`src/rtl/bram_ctrl.sv`:
```
// bram_ctrl: valid/ready request front end for a 1-cycle registered-read BRAM.
// It takes one request at a time and checks it against the BRAM address window.
// It then drives the BRAM write/read ports and waits out the read latency.
// Completion is reported with a single-cycle mem_ready pulse.
module bram_ctrl #(
  parameter int          BRAM_DEPTH = 10,
  parameter logic [31:0] BASE_ADDR  = 32'h0000_0000
) (
  input  logic                  clk,
  input  logic                  rst,
  input  logic                  mem_valid,
  input  logic [31:0]           mem_addr,
  input  logic [31:0]           mem_wdata,
  input  logic [3:0]            mem_wstrb,
  output logic                  mem_ready,
  output logic [31:0]           mem_rdata,
  output logic                  mem_error,
  output logic                  bram_wen,
  output logic [BRAM_DEPTH-1:0] bram_waddr,
  output logic [BRAM_DEPTH-1:0] bram_raddr,
  output logic [31:0]           bram_wdata,
  output logic [3:0]            bram_wstrb,
  input  logic [31:0]           bram_rdata
);

  typedef enum logic [1:0] {IDLE, ISSUE, WAIT, DONE} state_t;

  state_t      state_q, state_d;
  logic [31:0] addr_q, addr_d;
  logic [31:0] wdata_q, wdata_d;
  logic [3:0]  wstrb_q, wstrb_d;
  logic        err_q, err_d;
  logic [31:0] rdata_q, rdata_d;
  logic        mem_ready_q, mem_ready_d;
  logic        mem_error_q, mem_error_d;
  logic [31:0] mem_rdata_q, mem_rdata_d;
  logic [3:0]  issue_strb_q, issue_strb_d;
  logic        addr_err;
  logic        unused_addr_bits;

  // The request is out of range when any bit above the word index differs from the window base.
  assign addr_err = (mem_addr[31:BRAM_DEPTH+2] != BASE_ADDR[31:BRAM_DEPTH+2]);

  // Only the word-index bits of the captured address reach the BRAM.
  assign unused_addr_bits = ^{addr_q[31:BRAM_DEPTH+2], addr_q[1:0]};

  // The BRAM ports always mirror the captured request, and the strobes are live only in ISSUE.
  // Reset gates the write enable directly, so an in-flight write is killed within the same cycle.
  assign bram_waddr = addr_q[BRAM_DEPTH+1:2];
  assign bram_raddr = addr_q[BRAM_DEPTH+1:2];
  assign bram_wdata = wdata_q;
  assign bram_wstrb = issue_strb_q;
  assign bram_wen   = (issue_strb_q != 4'd0) && !rst;

  assign mem_ready = mem_ready_q;
  assign mem_error = mem_error_q;
  assign mem_rdata = mem_rdata_q;

  // Next-state and next-output logic.
  // Response outputs are computed one cycle early so that they come straight from flops in DONE.
  always_comb begin
    state_d      = state_q;
    addr_d       = addr_q;
    wdata_d      = wdata_q;
    wstrb_d      = wstrb_q;
    err_d        = err_q;
    rdata_d      = rdata_q;
    mem_ready_d  = 1'b0;
    mem_error_d  = 1'b0;
    mem_rdata_d  = 32'd0;
    issue_strb_d = 4'd0;
    case (state_q)
      IDLE: begin
        if (mem_valid) begin
          addr_d  = mem_addr;
          wdata_d = mem_wdata;
          wstrb_d = mem_wstrb;
          err_d   = addr_err;
          if (addr_err) begin
            state_d     = DONE;
            mem_ready_d = 1'b1;
            mem_error_d = 1'b1;
          end else begin
            state_d      = ISSUE;
            issue_strb_d = mem_wstrb;
          end
        end
      end
      ISSUE: begin
        if (wstrb_q != 4'd0) begin
          state_d     = DONE;
          mem_ready_d = 1'b1;
          mem_error_d = err_q;
        end else begin
          state_d = WAIT;
        end
      end
      WAIT: begin
        rdata_d     = bram_rdata;
        mem_rdata_d = bram_rdata;
        mem_ready_d = 1'b1;
        mem_error_d = err_q;
        state_d     = DONE;
      end
      DONE: begin
        state_d = IDLE;
      end
      default: begin
        state_d = IDLE;
      end
    endcase
  end

  // State and request registers, cleared by the synchronous reset.
  always_ff @(posedge clk) begin
    if (rst) begin
      state_q      <= IDLE;
      addr_q       <= 32'd0;
      wdata_q      <= 32'd0;
      wstrb_q      <= 4'd0;
      err_q        <= 1'b0;
      rdata_q      <= 32'd0;
      mem_ready_q  <= 1'b0;
      mem_error_q  <= 1'b0;
      mem_rdata_q  <= 32'd0;
      issue_strb_q <= 4'd0;
    end else begin
      state_q      <= state_d;
      addr_q       <= addr_d;
      wdata_q      <= wdata_d;
      wstrb_q      <= wstrb_d;
      err_q        <= err_d;
      rdata_q      <= rdata_d;
      mem_ready_q  <= mem_ready_d;
      mem_error_q  <= mem_error_d;
      mem_rdata_q  <= mem_rdata_d;
      issue_strb_q <= issue_strb_d;
    end
  end

endmodule

```
`config.mk`:
```
export PLATFORM = ihp-sg13g2
export DESIGN_NAME = bram_ctrl
export DESIGN_NICKNAME = d
export VERILOG_FILES = /design/src/rtl/bram_ctrl.sv
export SDC_FILE = /design/constraint.sdc
export NUM_CORES = 1
export LEC_CHECK = 0
export BUFFER_PORTS_ARGS = -buffer_cell sg13g2_buf_1
export CORE_ASPECT_RATIO = 1.25
export CORE_MARGIN = 22
export CORE_UTILIZATION = 50
export DETAILED_ROUTE_END_ITERATION = 10
export GPL_TIMING_DRIVEN = 0
export PLACE_DENSITY = 0.87
export SYNTH_ARGS = -nofsm -noshare
export SYNTH_HDL_FRONTEND = slang
export SYNTH_SLANG_ARGS = --single-unit
```
`constraint.sdc`:
```
create_clock -name clk -period 1.49 [get_ports clk]
set_input_delay 0.2235 -clock clk [delete_from_list [all_inputs] [get_ports clk]]
set_output_delay 0.2235 -clock clk [all_outputs]
set_load 0.005 [all_outputs]
```
==> results of run 1 <==
[cell families after synthesis]
| kind of cell | synth area share [%] |
|---|---|
| buffers and inverters | 5.19 |
| AO/OA/AOI/OAI | 7.92 |
| AND/OR/NAND/NOR | 20.1 |
| other | 0.114 |
| flip-flops | 66.7 |
[per-layer routing]
metal   up-vias  share of wire (%)
Metal5        -              0.050
Metal4        4                3.0
Metal3       57                 36
Metal2     1351                 61
Metal1     1674                  -
[cell type report]
class	instances	area, sq um
plain buffers	31	305
multi-input cells	204	1790
inverters	5	27.2
tie cells	87	631
fillers	599	3590
flip-flops and latches	87	4260
clock buffers	17	392
repair buffers	210	1530
clock inverters	9	49.0
[worst max-delay path: cells and delay by family (launching register included)]
family,cells,cell delay (ns)
flip-flops,1,0.20
AND/OR/NAND/NOR,3,0.35
buffers and inverters,4,0.53
AO/OA/AOI/OAI,1,0.08
[final timing paths]
path                    endpoint  slack, ns  cells after the start
setup / recovery      wstrb_q[2]       0.19                      8
hold / removal     mem_rdata[27]       0.03                      2
setup reg to reg      wstrb_q[2]       0.19                      8
hold reg to reg   bram_wdata[22]       0.30                      2
[per-stage QoR]
| stage | instances | setup WS (ns) | util (%) | hold WS [ns] |
|---|---|---|---|---|
| after floorplan | 414 | 0.574 | - | 0.277 |
| after global placement | 605 | 0.439 | 66.8 | 0.284 |
| after detailed placement | 624 | 0.0621 | 67.9 | 0.288 |
| after CTS | 650 | 0.0955 | 71.4 | 0.0219 |
| after global routing | 650 | 0.0796 | 71.5 | 0.00635 |
| final | 650 | 0.185 | 71.5 | 0.0321 |
[repair_timing]
item	CTS	global route
endpoints found under the hold margin	0	0
setup endpoints to repair	0	1
gates resized for setup	0	1
[registers in the layout, indices dropped and copies added (netlist names)]
| signal | count |
|---|---|
| bram_wdata | 32 |
| addr_q | 10 |
| mem_error | 1 |
| err_q | 1 |
| bram_wstrb | 4 |
| mem_ready | 1 |
| wstrb_q | 4 |
| state_q | 2 |
| mem_rdata | 32 |
[placed cells by master, fill, tap and decap left out]
cell,synthesis,routed
nand4_1,1,1
nor2_1,4,4
nor4_2,8,8
buf_1,17,226
and2_1,32,32
tiehi,1,87
nand2_1,94,94
buf_8,3,19
nand2b_1,3,3
a21oi_1,50,50
nor4_1,2,2
buf_4,2,3
or2_1,3,3
inv_1,5,14
a21o_1,2,2
nor2b_1,1,1
o21ai_1,3,3
or4_1,1,1
buf_2,9,10
dfrbpq_1,87,87
[where the power goes]
part	switching [mW]	total, mW	internal, mW
logic	0.272	0.483	0.211
clock network	0.590	1.42	0.827
registers	0.0416	3.40	3.36
total	0.903	5.30	4.40
==> key figures, run 1 <==
Critical path
  – Critical Path Source: state_q[0]
  – CP Class: flop to flop
  – Startpoint types: flop
  – R2R Path Start: state_q[0]
  – CP Capture Type: flop
  – CP max stage delay: roughly 0.20 ns
  – CP arrival: approximately 1.5 ns
  – Crit path required time: between 1.5 and 2 ns
  – Worst-path fanout max: 8
  – Slowest CP cell: dfrbpq_1
  – CP cell instances: nand2b_1, nor2_1, buf_4, buf_2, buf_8, buf_1, nand2_1, a21oi_1

STA
  – Setup_tns: 0 ns
  – Max-fanout violation count: 1
  – Relative slew slack: 88.8%
  – Fin crit share: 87.6%
  – Unrepaired setup endpoints after global routing: no
  – Worst Tran Pin Value: 0.280 ns
  – Final min period: roughly 1.3 ns
  – Hold Fails Final Rpt: 0
  – Max Freq: roughly 770 MHz
  – Final Skew: 0.00265 ns
  – Endpoints failing setup: 0
  – Slew Viols, Final: 0

Synth
  – Largest area contributor in the netlist: dfrbpq_1
  – Commonest register cell after synthesis: dfrbpq_1
  – Most frequent cell after synthesis: nand2_1
  – Synth Register Bits: 87
  – Synth top area cells: dfrbpq_1, nand2_1, a21oi_1
  – Synth top cells by count: nand2_1, dfrbpq_1, a21oi_1, and2_1, buf_1
  – Yosys warns: 1
  – Sequential fraction of the synthesis area: roughly 67%
  – Post-Syn Instances: roughly 330
  – Synthesized area per cell: between 15 and 20 sq um
  – Post-Syn Area: approximately 6400 sq um
  – Distinct cell type count after synthesis: 20
  – Synth top area share: around 67%

Clocking
  – Sink Count: 87
  – Clock buffer depth: 2
  – Worst-path clk slew: about 0.03 ns
  – Hold buffers post-CTS: 0
  – H-tree depth: 4
  – CTS tree: done
  – Clk Latency, worst-skew pair: ~0.33 ns
  – CTS buffer count: 17
  – Root buffer cell: buf_4
  – Post-CTS Setup Bufs: 0

Hold path
  – Hold Path Origin: bram_rdata[27]
  – Hold Path Class: input port to flop

Route
  – Metal4 wire len: between 400 and 500 um
  – Total routed wirelength: approximately 16000 um
  – Number of nets with antenna violations after routing: 0
  – Drc violations: 0
  – Vias: between 3000 and 4000
  – Routed wl Metal3: 5810 um
  – Initial drt markers: between 100 and 150
  – Wire per inst: between 20 and 25 um
  – Post-DR vias/cell: around 4.7
  – WL Metal2: just under 10000 um
  – First-pass DRT Iterations: 4

Die
  – Tap cells: 0
  – Placeable Area: around 13000 sq um
  – Initial core utilization: 50.9%
  – IO Count: about 190
  – Die height: between 150 and 200 um
  – Die W: ~150 um
  – Rows: 33
  – Die area: 24700 sq um

GRT
  – Gr usage total: a little under a tenth
  – Initial antenna violation count: 0
  – First-pass GRT wire length: around 24000 um
  – GRT Max-Usage Layer: Metal2
  – Number of global-route vias before repair: between 3000 and 4000
  – Metal4 usage: 0.134%
  – Metal2 Usage GRT: 27.0%
  – GRT Residual Overflow: 0
  – GR Util Metal3: about 11%
  – Largest net degree at the start of global routing: 17

Cells and area
  – Nets: 746
  – Final Cell Area: roughly 9000 sq um
  – Ant diodes: 0
  – Proportion of layout cells with a drive suffix above 1: under 10%
  – Layout area overhead: 40.5%

Power
  – Design Power: 5.30 mW
  – Leakage: roughly 270 nW
  – Peak supply drop: between 0.007 and 0.008 V
  – Power per cell area: about 590 nW/um^2

Placement
  – # port buffers: 191
  – Placer Congestion: roughly 0.61
  – Placed cell areas: between 8000 and 9000 sq um
  – Hpwl dp: around 14000 um

Outcome
  – Failing checks: fanout limit
  – Status: finished with violations

Flow run
  – MaxCap Viol Count: 0
Note: power is estimated with default switching activity, not from simulation.
==> run 2: changes to the inputs <==
--- a/config.mk
+++ b/config.mk
@@ -6,7 +6,7 @@
 export NUM_CORES = 1
 export LEC_CHECK = 0
 export BUFFER_PORTS_ARGS = -buffer_cell sg13g2_buf_1
-export CORE_ASPECT_RATIO = 1.25
+export CORE_ASPECT_RATIO = 1.75
 export CORE_MARGIN = 22
 export CORE_UTILIZATION = 50
 export DETAILED_ROUTE_END_ITERATION = 10
==> key figures, run 2 (synthesis gave the netlist of run 1 again) <==
Cells and area
  – Filler cells: 554
  – Commonest non-fill, non-tap cell in the layout: buf_1
  – Ant diodes: 0
  – Final core utilization: 74.6%
  – Final Cell Area: approximately 9300 sq um
  – Most used cells in the layout excluding fill and tap cells: buf_1, nand2_1, dfrbpq_1, tiehi, a21oi_1
  – Nets: ~750
  – Multi-input logic area: between 1500 and 2000 sq um
  – FF+latch area: roughly 4300 sq um
  – Layout area overhead: 46.1%
  – Proportion of layout cells with a drive suffix above 1: approximately 6%
  – Fin cells: between 600 and 700

STA
  – Final Skew: roughly 0.0089 ns
  – Slew Viols, Final: 0
  – Endpoints failing setup: 0
  – Relative slew slack: about nine tenths
  – Setup_tns: 0 ns
  – Max-fanout violation count: 1
  – Hold Fails Final Rpt: 0
  – Final min period: ~1.3 ns
  – Final hold slack: about 0.067 ns
  – Worst Tran Pin Value: 0.237 ns
  – Unrepaired setup endpoints after global routing: no
  – Max Freq: 753 MHz
  – Setup slack after layout: around 0.16 ns
  – Fin crit share: about 90%

Critical path
  – Slowest CP cell: dfrbpq_1
  – R2R Setup Slk: approximately 0.16 ns
  – CP arrival: 1.49 ns
  – Critical Path Source: state_q[0]
  – R2R Path Start: state_q[0]
  – Reg2Reg Depth: 8
  – Crit path required time: 1.65 ns
  – CP max stage delay: roughly 0.19 ns
  – Worst-path fanout max: 8
  – CP Class: flop to flop
  – Crit path top cell by count: buf_1
  – CP Capture Type: flop
  – CP Capture Point: bram_wdata[2]
  – Reg-to-Reg End: bram_wdata[2]
  – Startpoint types: flop
  – CP cell instances: nand2b_1, nor2_1, buf_4, buf_1, buf_8, buf_1, nand2_1, a21oi_1

Clocking
  – H-tree depth: 4
  – CTS tree: done
  – Clk Latency, worst-skew pair: 0.30 ns
  – Clock buffer depth: 2
  – Sink Count: slightly below 90
  – Post-CTS Setup Bufs: 0
  – Post-cts sizing count: 0
  – Worst-path clk slew: around 0.030 ns
  – CTS buffer count: 17
  – Root buffer cell: buf_8
  – Hold buffers post-CTS: 0

Outcome
  – Status: finished with violations
  – Failing checks: fanout limit

Hold path
  – Hold depth: 2
  – Hold Path Class: input port to flop

Route
  – Vias: roughly 3000
  – Drc violations: 0
  – First-pass DRT Iterations: 4
  – Wire per inst: about 25 um
  – Total routed wirelength: between 15000 and 20000 um
  – Number of nets with antenna violations after routing: 0
  – Post-DR vias/cell: ~4.6
  – Initial drt markers: 136

GRT
  – First-pass GRT wire length: 23100 um
  – Initial antenna violation count: 0
  – GRT Residual Overflow: 0
  – Number of global-route vias before repair: 3023
  – Largest net degree at the start of global routing: 17
  – Gr usage total: under 10%

Placement
  – # port buffers: 191
  – Place WS: ~0.079 ns
  – Placer Congestion: 0.614
  – Dpl cells: roughly 620
  – Hpwl dp: approximately 14000 um
  – Placed cell areas: 8540 sq um

Die
  – Die W: roughly 130 um
  – Die height: just under 200 um
  – Initial core utilization: 51.1%
  – Die area: between 20000 and 30000 sq um
  – Tap cells: 0
  – Placeable Area: 12500 sq um
  – IO Count: around 190
  – Rows: 39

Power
  – Design Power: a little over 6 mW
  – Peak supply drop: between 0.008 and 0.009 V
  – Power per cell area: between 600 and 700 nW/um^2
  – Leakage: between 200 and 300 nW

Flow run
  – MaxCap Viol Count: 0
==> run 2: cell count changes in the layout (fill, tap and decap cells not counted) <==
cell,change
buf_1,+1
buf_2,-1
buf_8,-15
buf_4,-1
buf_16,+16
==> run 2: report_power, final <==
part           switching [mW]  internal, mW
Combinational           0.270         0.211
Sequential             0.0413          3.36
Clock                   0.725          1.62
==> run 2: worst min path at each step <==
stage,slack (ns),from,endpoint
finish,0.07,bram_rdata[10],mem_rdata[10]
global route,0.03,bram_rdata[5],mem_rdata[5]
CTS,0.05,bram_rdata[10],mem_rdata[10]
detailed placement,0.29,bram_wdata[0],bram_wdata[0]
global placement,0.28,bram_wdata[13],bram_wdata[13]
floorplan,0.28,wstrb_q[2],wstrb_q[2]
==> run 2: final cells by class <==
cell class                 instances  share of cell area [%]
timing repair buffer             210                    16.3
clock buffer                      17                    8.02
inverter                           5                   0.291
clock inverter                     9                   0.524
buffer                            31                    3.26
tie                               87                    6.76
multi-input combinational        204                    19.2
sequential                        87                    45.6
==> run 2: per-layer routing <==
metal,GRT usage [%],wire length (um),vias up
Metal5,0,6,-
Metal4,0,172,2
Metal3,11.6,6250,41
Metal2,25.8,9610,1302
Metal1,-,-,1670
==> run 2: critical path, delay by kind of cell, from the launching register on <==
kind / cells / cell delay, ns
AO/OA/AOI/OAI: 1 / 0.08
flip-flops: 1 / 0.19
AND/OR/NAND/NOR: 3 / 0.30
buffers and inverters: 4 / 0.62
==> run 3: changes to the inputs <==
--- a/config.mk
+++ b/config.mk
@@ -7,7 +7,7 @@
 export LEC_CHECK = 0
 export BUFFER_PORTS_ARGS = -buffer_cell sg13g2_buf_1
 export CORE_ASPECT_RATIO = 1.75
-export CORE_MARGIN = 22
+export CORE_MARGIN = 35
 export CORE_UTILIZATION = 50
 export DETAILED_ROUTE_END_ITERATION = 10
 export GPL_TIMING_DRIVEN = 0
==> key figures, run 3 (synthesis gave the netlist of run 1 again) <==
STA
  – Final hold slack: between 0.06 and 0.07 ns
  – Unrepaired setup endpoints after global routing: no
  – Slew Viols, Final: 0
  – Setup_tns: 0 ns
  – Hold Fails Final Rpt: 0
  – Worst Tran Pin Value: ~0.26 ns
  – Final min period: around 1.4 ns
  – Fin crit share: 91.7%
  – Setup slack after layout: roughly 0.12 ns
  – Max Freq: between 700 and 800 MHz
  – Max-fanout violation count: 1
  – Final Skew: roughly 0.0093 ns
  – Endpoints failing setup: 0
  – Relative slew slack: between 80% and 90%

Power
  – Power per cell area: around 670 nW/um^2
  – Leakage: 245 nW
  – Peak supply drop: approximately 0.0059 V

Critical path
  – Crit path top cell by count: buf_1
  – Count of buffer and inverter cells on the critical path: 4
  – CP arrival: between 1.5 and 2 ns
  – CP max stage delay: 0.21 ns
  – Worst-path fanout max: 8
  – CP Capture Type: flop
  – CP top delay family: buffers and inverters
  – Crit path required time: roughly 1.7 ns
  – Slowest CP cell: buf_1
  – Startpoint types: flop
  – CP Class: flop to flop
  – CP cell instances: nand2b_1, nor2_1, buf_4, buf_1, buf_8, buf_1, nand2_1, a21oi_1

GRT
  – Initial antenna violation count: 0
  – GRT Residual Overflow: 0
  – Largest net degree at the start of global routing: 17
  – Number of global-route vias before repair: between 2000 and 3000
  – Gr usage total: between 7 and 8%
  – First-pass GRT wire length: 25600 um

Cells and area
  – Final Cell Area: between 9000 and 10000 sq um
  – Commonest non-fill, non-tap cell in the layout: buf_1
  – Filler cells: between 500 and 600
  – Ant diodes: 0
  – Layout area overhead: 46.1%
  – Proportion of layout cells with a drive suffix above 1: 6.00%
  – Most used cells in the layout excluding fill and tap cells: buf_1, nand2_1, dfrbpq_1, tiehi, a21oi_1
  – Fin cells: 650
  – Nets: 746

Die
  – Initial core utilization: a little over half
  – IO Count: 194
  – Die area: between 30000 and 40000 sq um
  – Die W: between 150 and 200 um
  – Tap cells: 0
  – Die height: roughly 220 um
  – Placeable Area: 12300 sq um
  – Rows: 38

Hold path
  – Hold Path Class: input port to flop

Placement
  – Hpwl dp: 16600 um
  – Placed cell areas: around 8500 sq um
  – # port buffers: around 190
  – Place WS: ~0.032 ns
  – Placer Congestion: between 0.6 and 0.7
  – Dpl cells: 624

Route
  – Drc violations: 0
  – Wire per inst: 29.2 um
  – Post-DR vias/cell: 4.73
  – First-pass DRT Iterations: 4
  – Initial drt markers: about 200
  – Vias: approximately 3100
  – Number of nets with antenna violations after routing: 0
  – Total routed wirelength: 19000 um

Clocking
  – Clock buffer depth: 2
  – Post-CTS Setup Bufs: 0
  – CTS tree: done
  – H-tree depth: 4
  – CTS buffer count: 17
  – Hold buffers post-CTS: 0
  – Root buffer cell: buf_8
  – Clk Latency, worst-skew pair: roughly 0.3 ns
  – Post-cts sizing count: 0
  – Sink Count: 87
  – Worst-path clk slew: approximately 0.030 ns

Outcome
  – Status: finished with violations
  – Failing checks: fanout limit

Flow run
  – MaxCap Viol Count: 0
==> run 3: cell counts in the layout (fill, tap and decap cells not counted) <==
Identical to the previous run, type by type.
==> run 3: worst reg2reg max path: cells and delay by family, from the launching register on <==
kind                   cells  stage delay (ns)
DFF                        1             0.19
buffers and inverters      4             0.64
AOI/OAI and AO/OA          1             0.09
and+or+nand+nor            3             0.31
==> run 3: final timing paths <==
| check | from | end | slack, ns | cells after the start |
|---|---|---|---|---|
| worst max-delay path | state_q[0] | bram_wdata[31] | 0.12 | 8 |
| worst min-delay path | bram_rdata[20] | mem_rdata[20] | 0.07 | 2 |
| worst max register to register | state_q[0] | bram_wdata[31] | 0.12 | 8 |
| worst min register to register | bram_wdata[25] | bram_wdata[25] | 0.30 | 2 |
==> run 3: power breakdown <==
part           internal (mW)  total [mW]  switching [mW]
sequential              3.36        3.41          0.0441
combinational          0.211       0.495           0.284
clock                   1.62        2.34           0.715
total                   5.20        6.24            1.04
==> run 3: stage by stage <==
step                      power (mW)  utilization [%]
final                           6.24             76.1
after global routing            6.42             76.1
after floorplan                 3.67                -
after global placement          3.88             68.5
after detailed placement        3.93             69.6
after CTS                       6.28             76.1
==> run 3: final cells by class <==
class	instances	area, sq um	share of cell area [%]
inverters	5	27.2	0.291
clock buffers	17	749	8.02
flip-flops and latches	87	4260	45.6
clock inverters	9	49.0	0.524
repair buffers	210	1520	16.3
tie cells	87	631	6.76
multi-input cells	204	1790	19.2
plain buffers	31	305	3.26
==> run 3: layer usage <==
metal	track usage, %	vias up	wire (um)	part of all wire (%)
Metal5	0	-	0	0
Metal4	0	0	396	2.1
Metal3	9.59	52	7060	37
Metal2	21.2	1345	11500	61
Metal1	-	1676	-	-
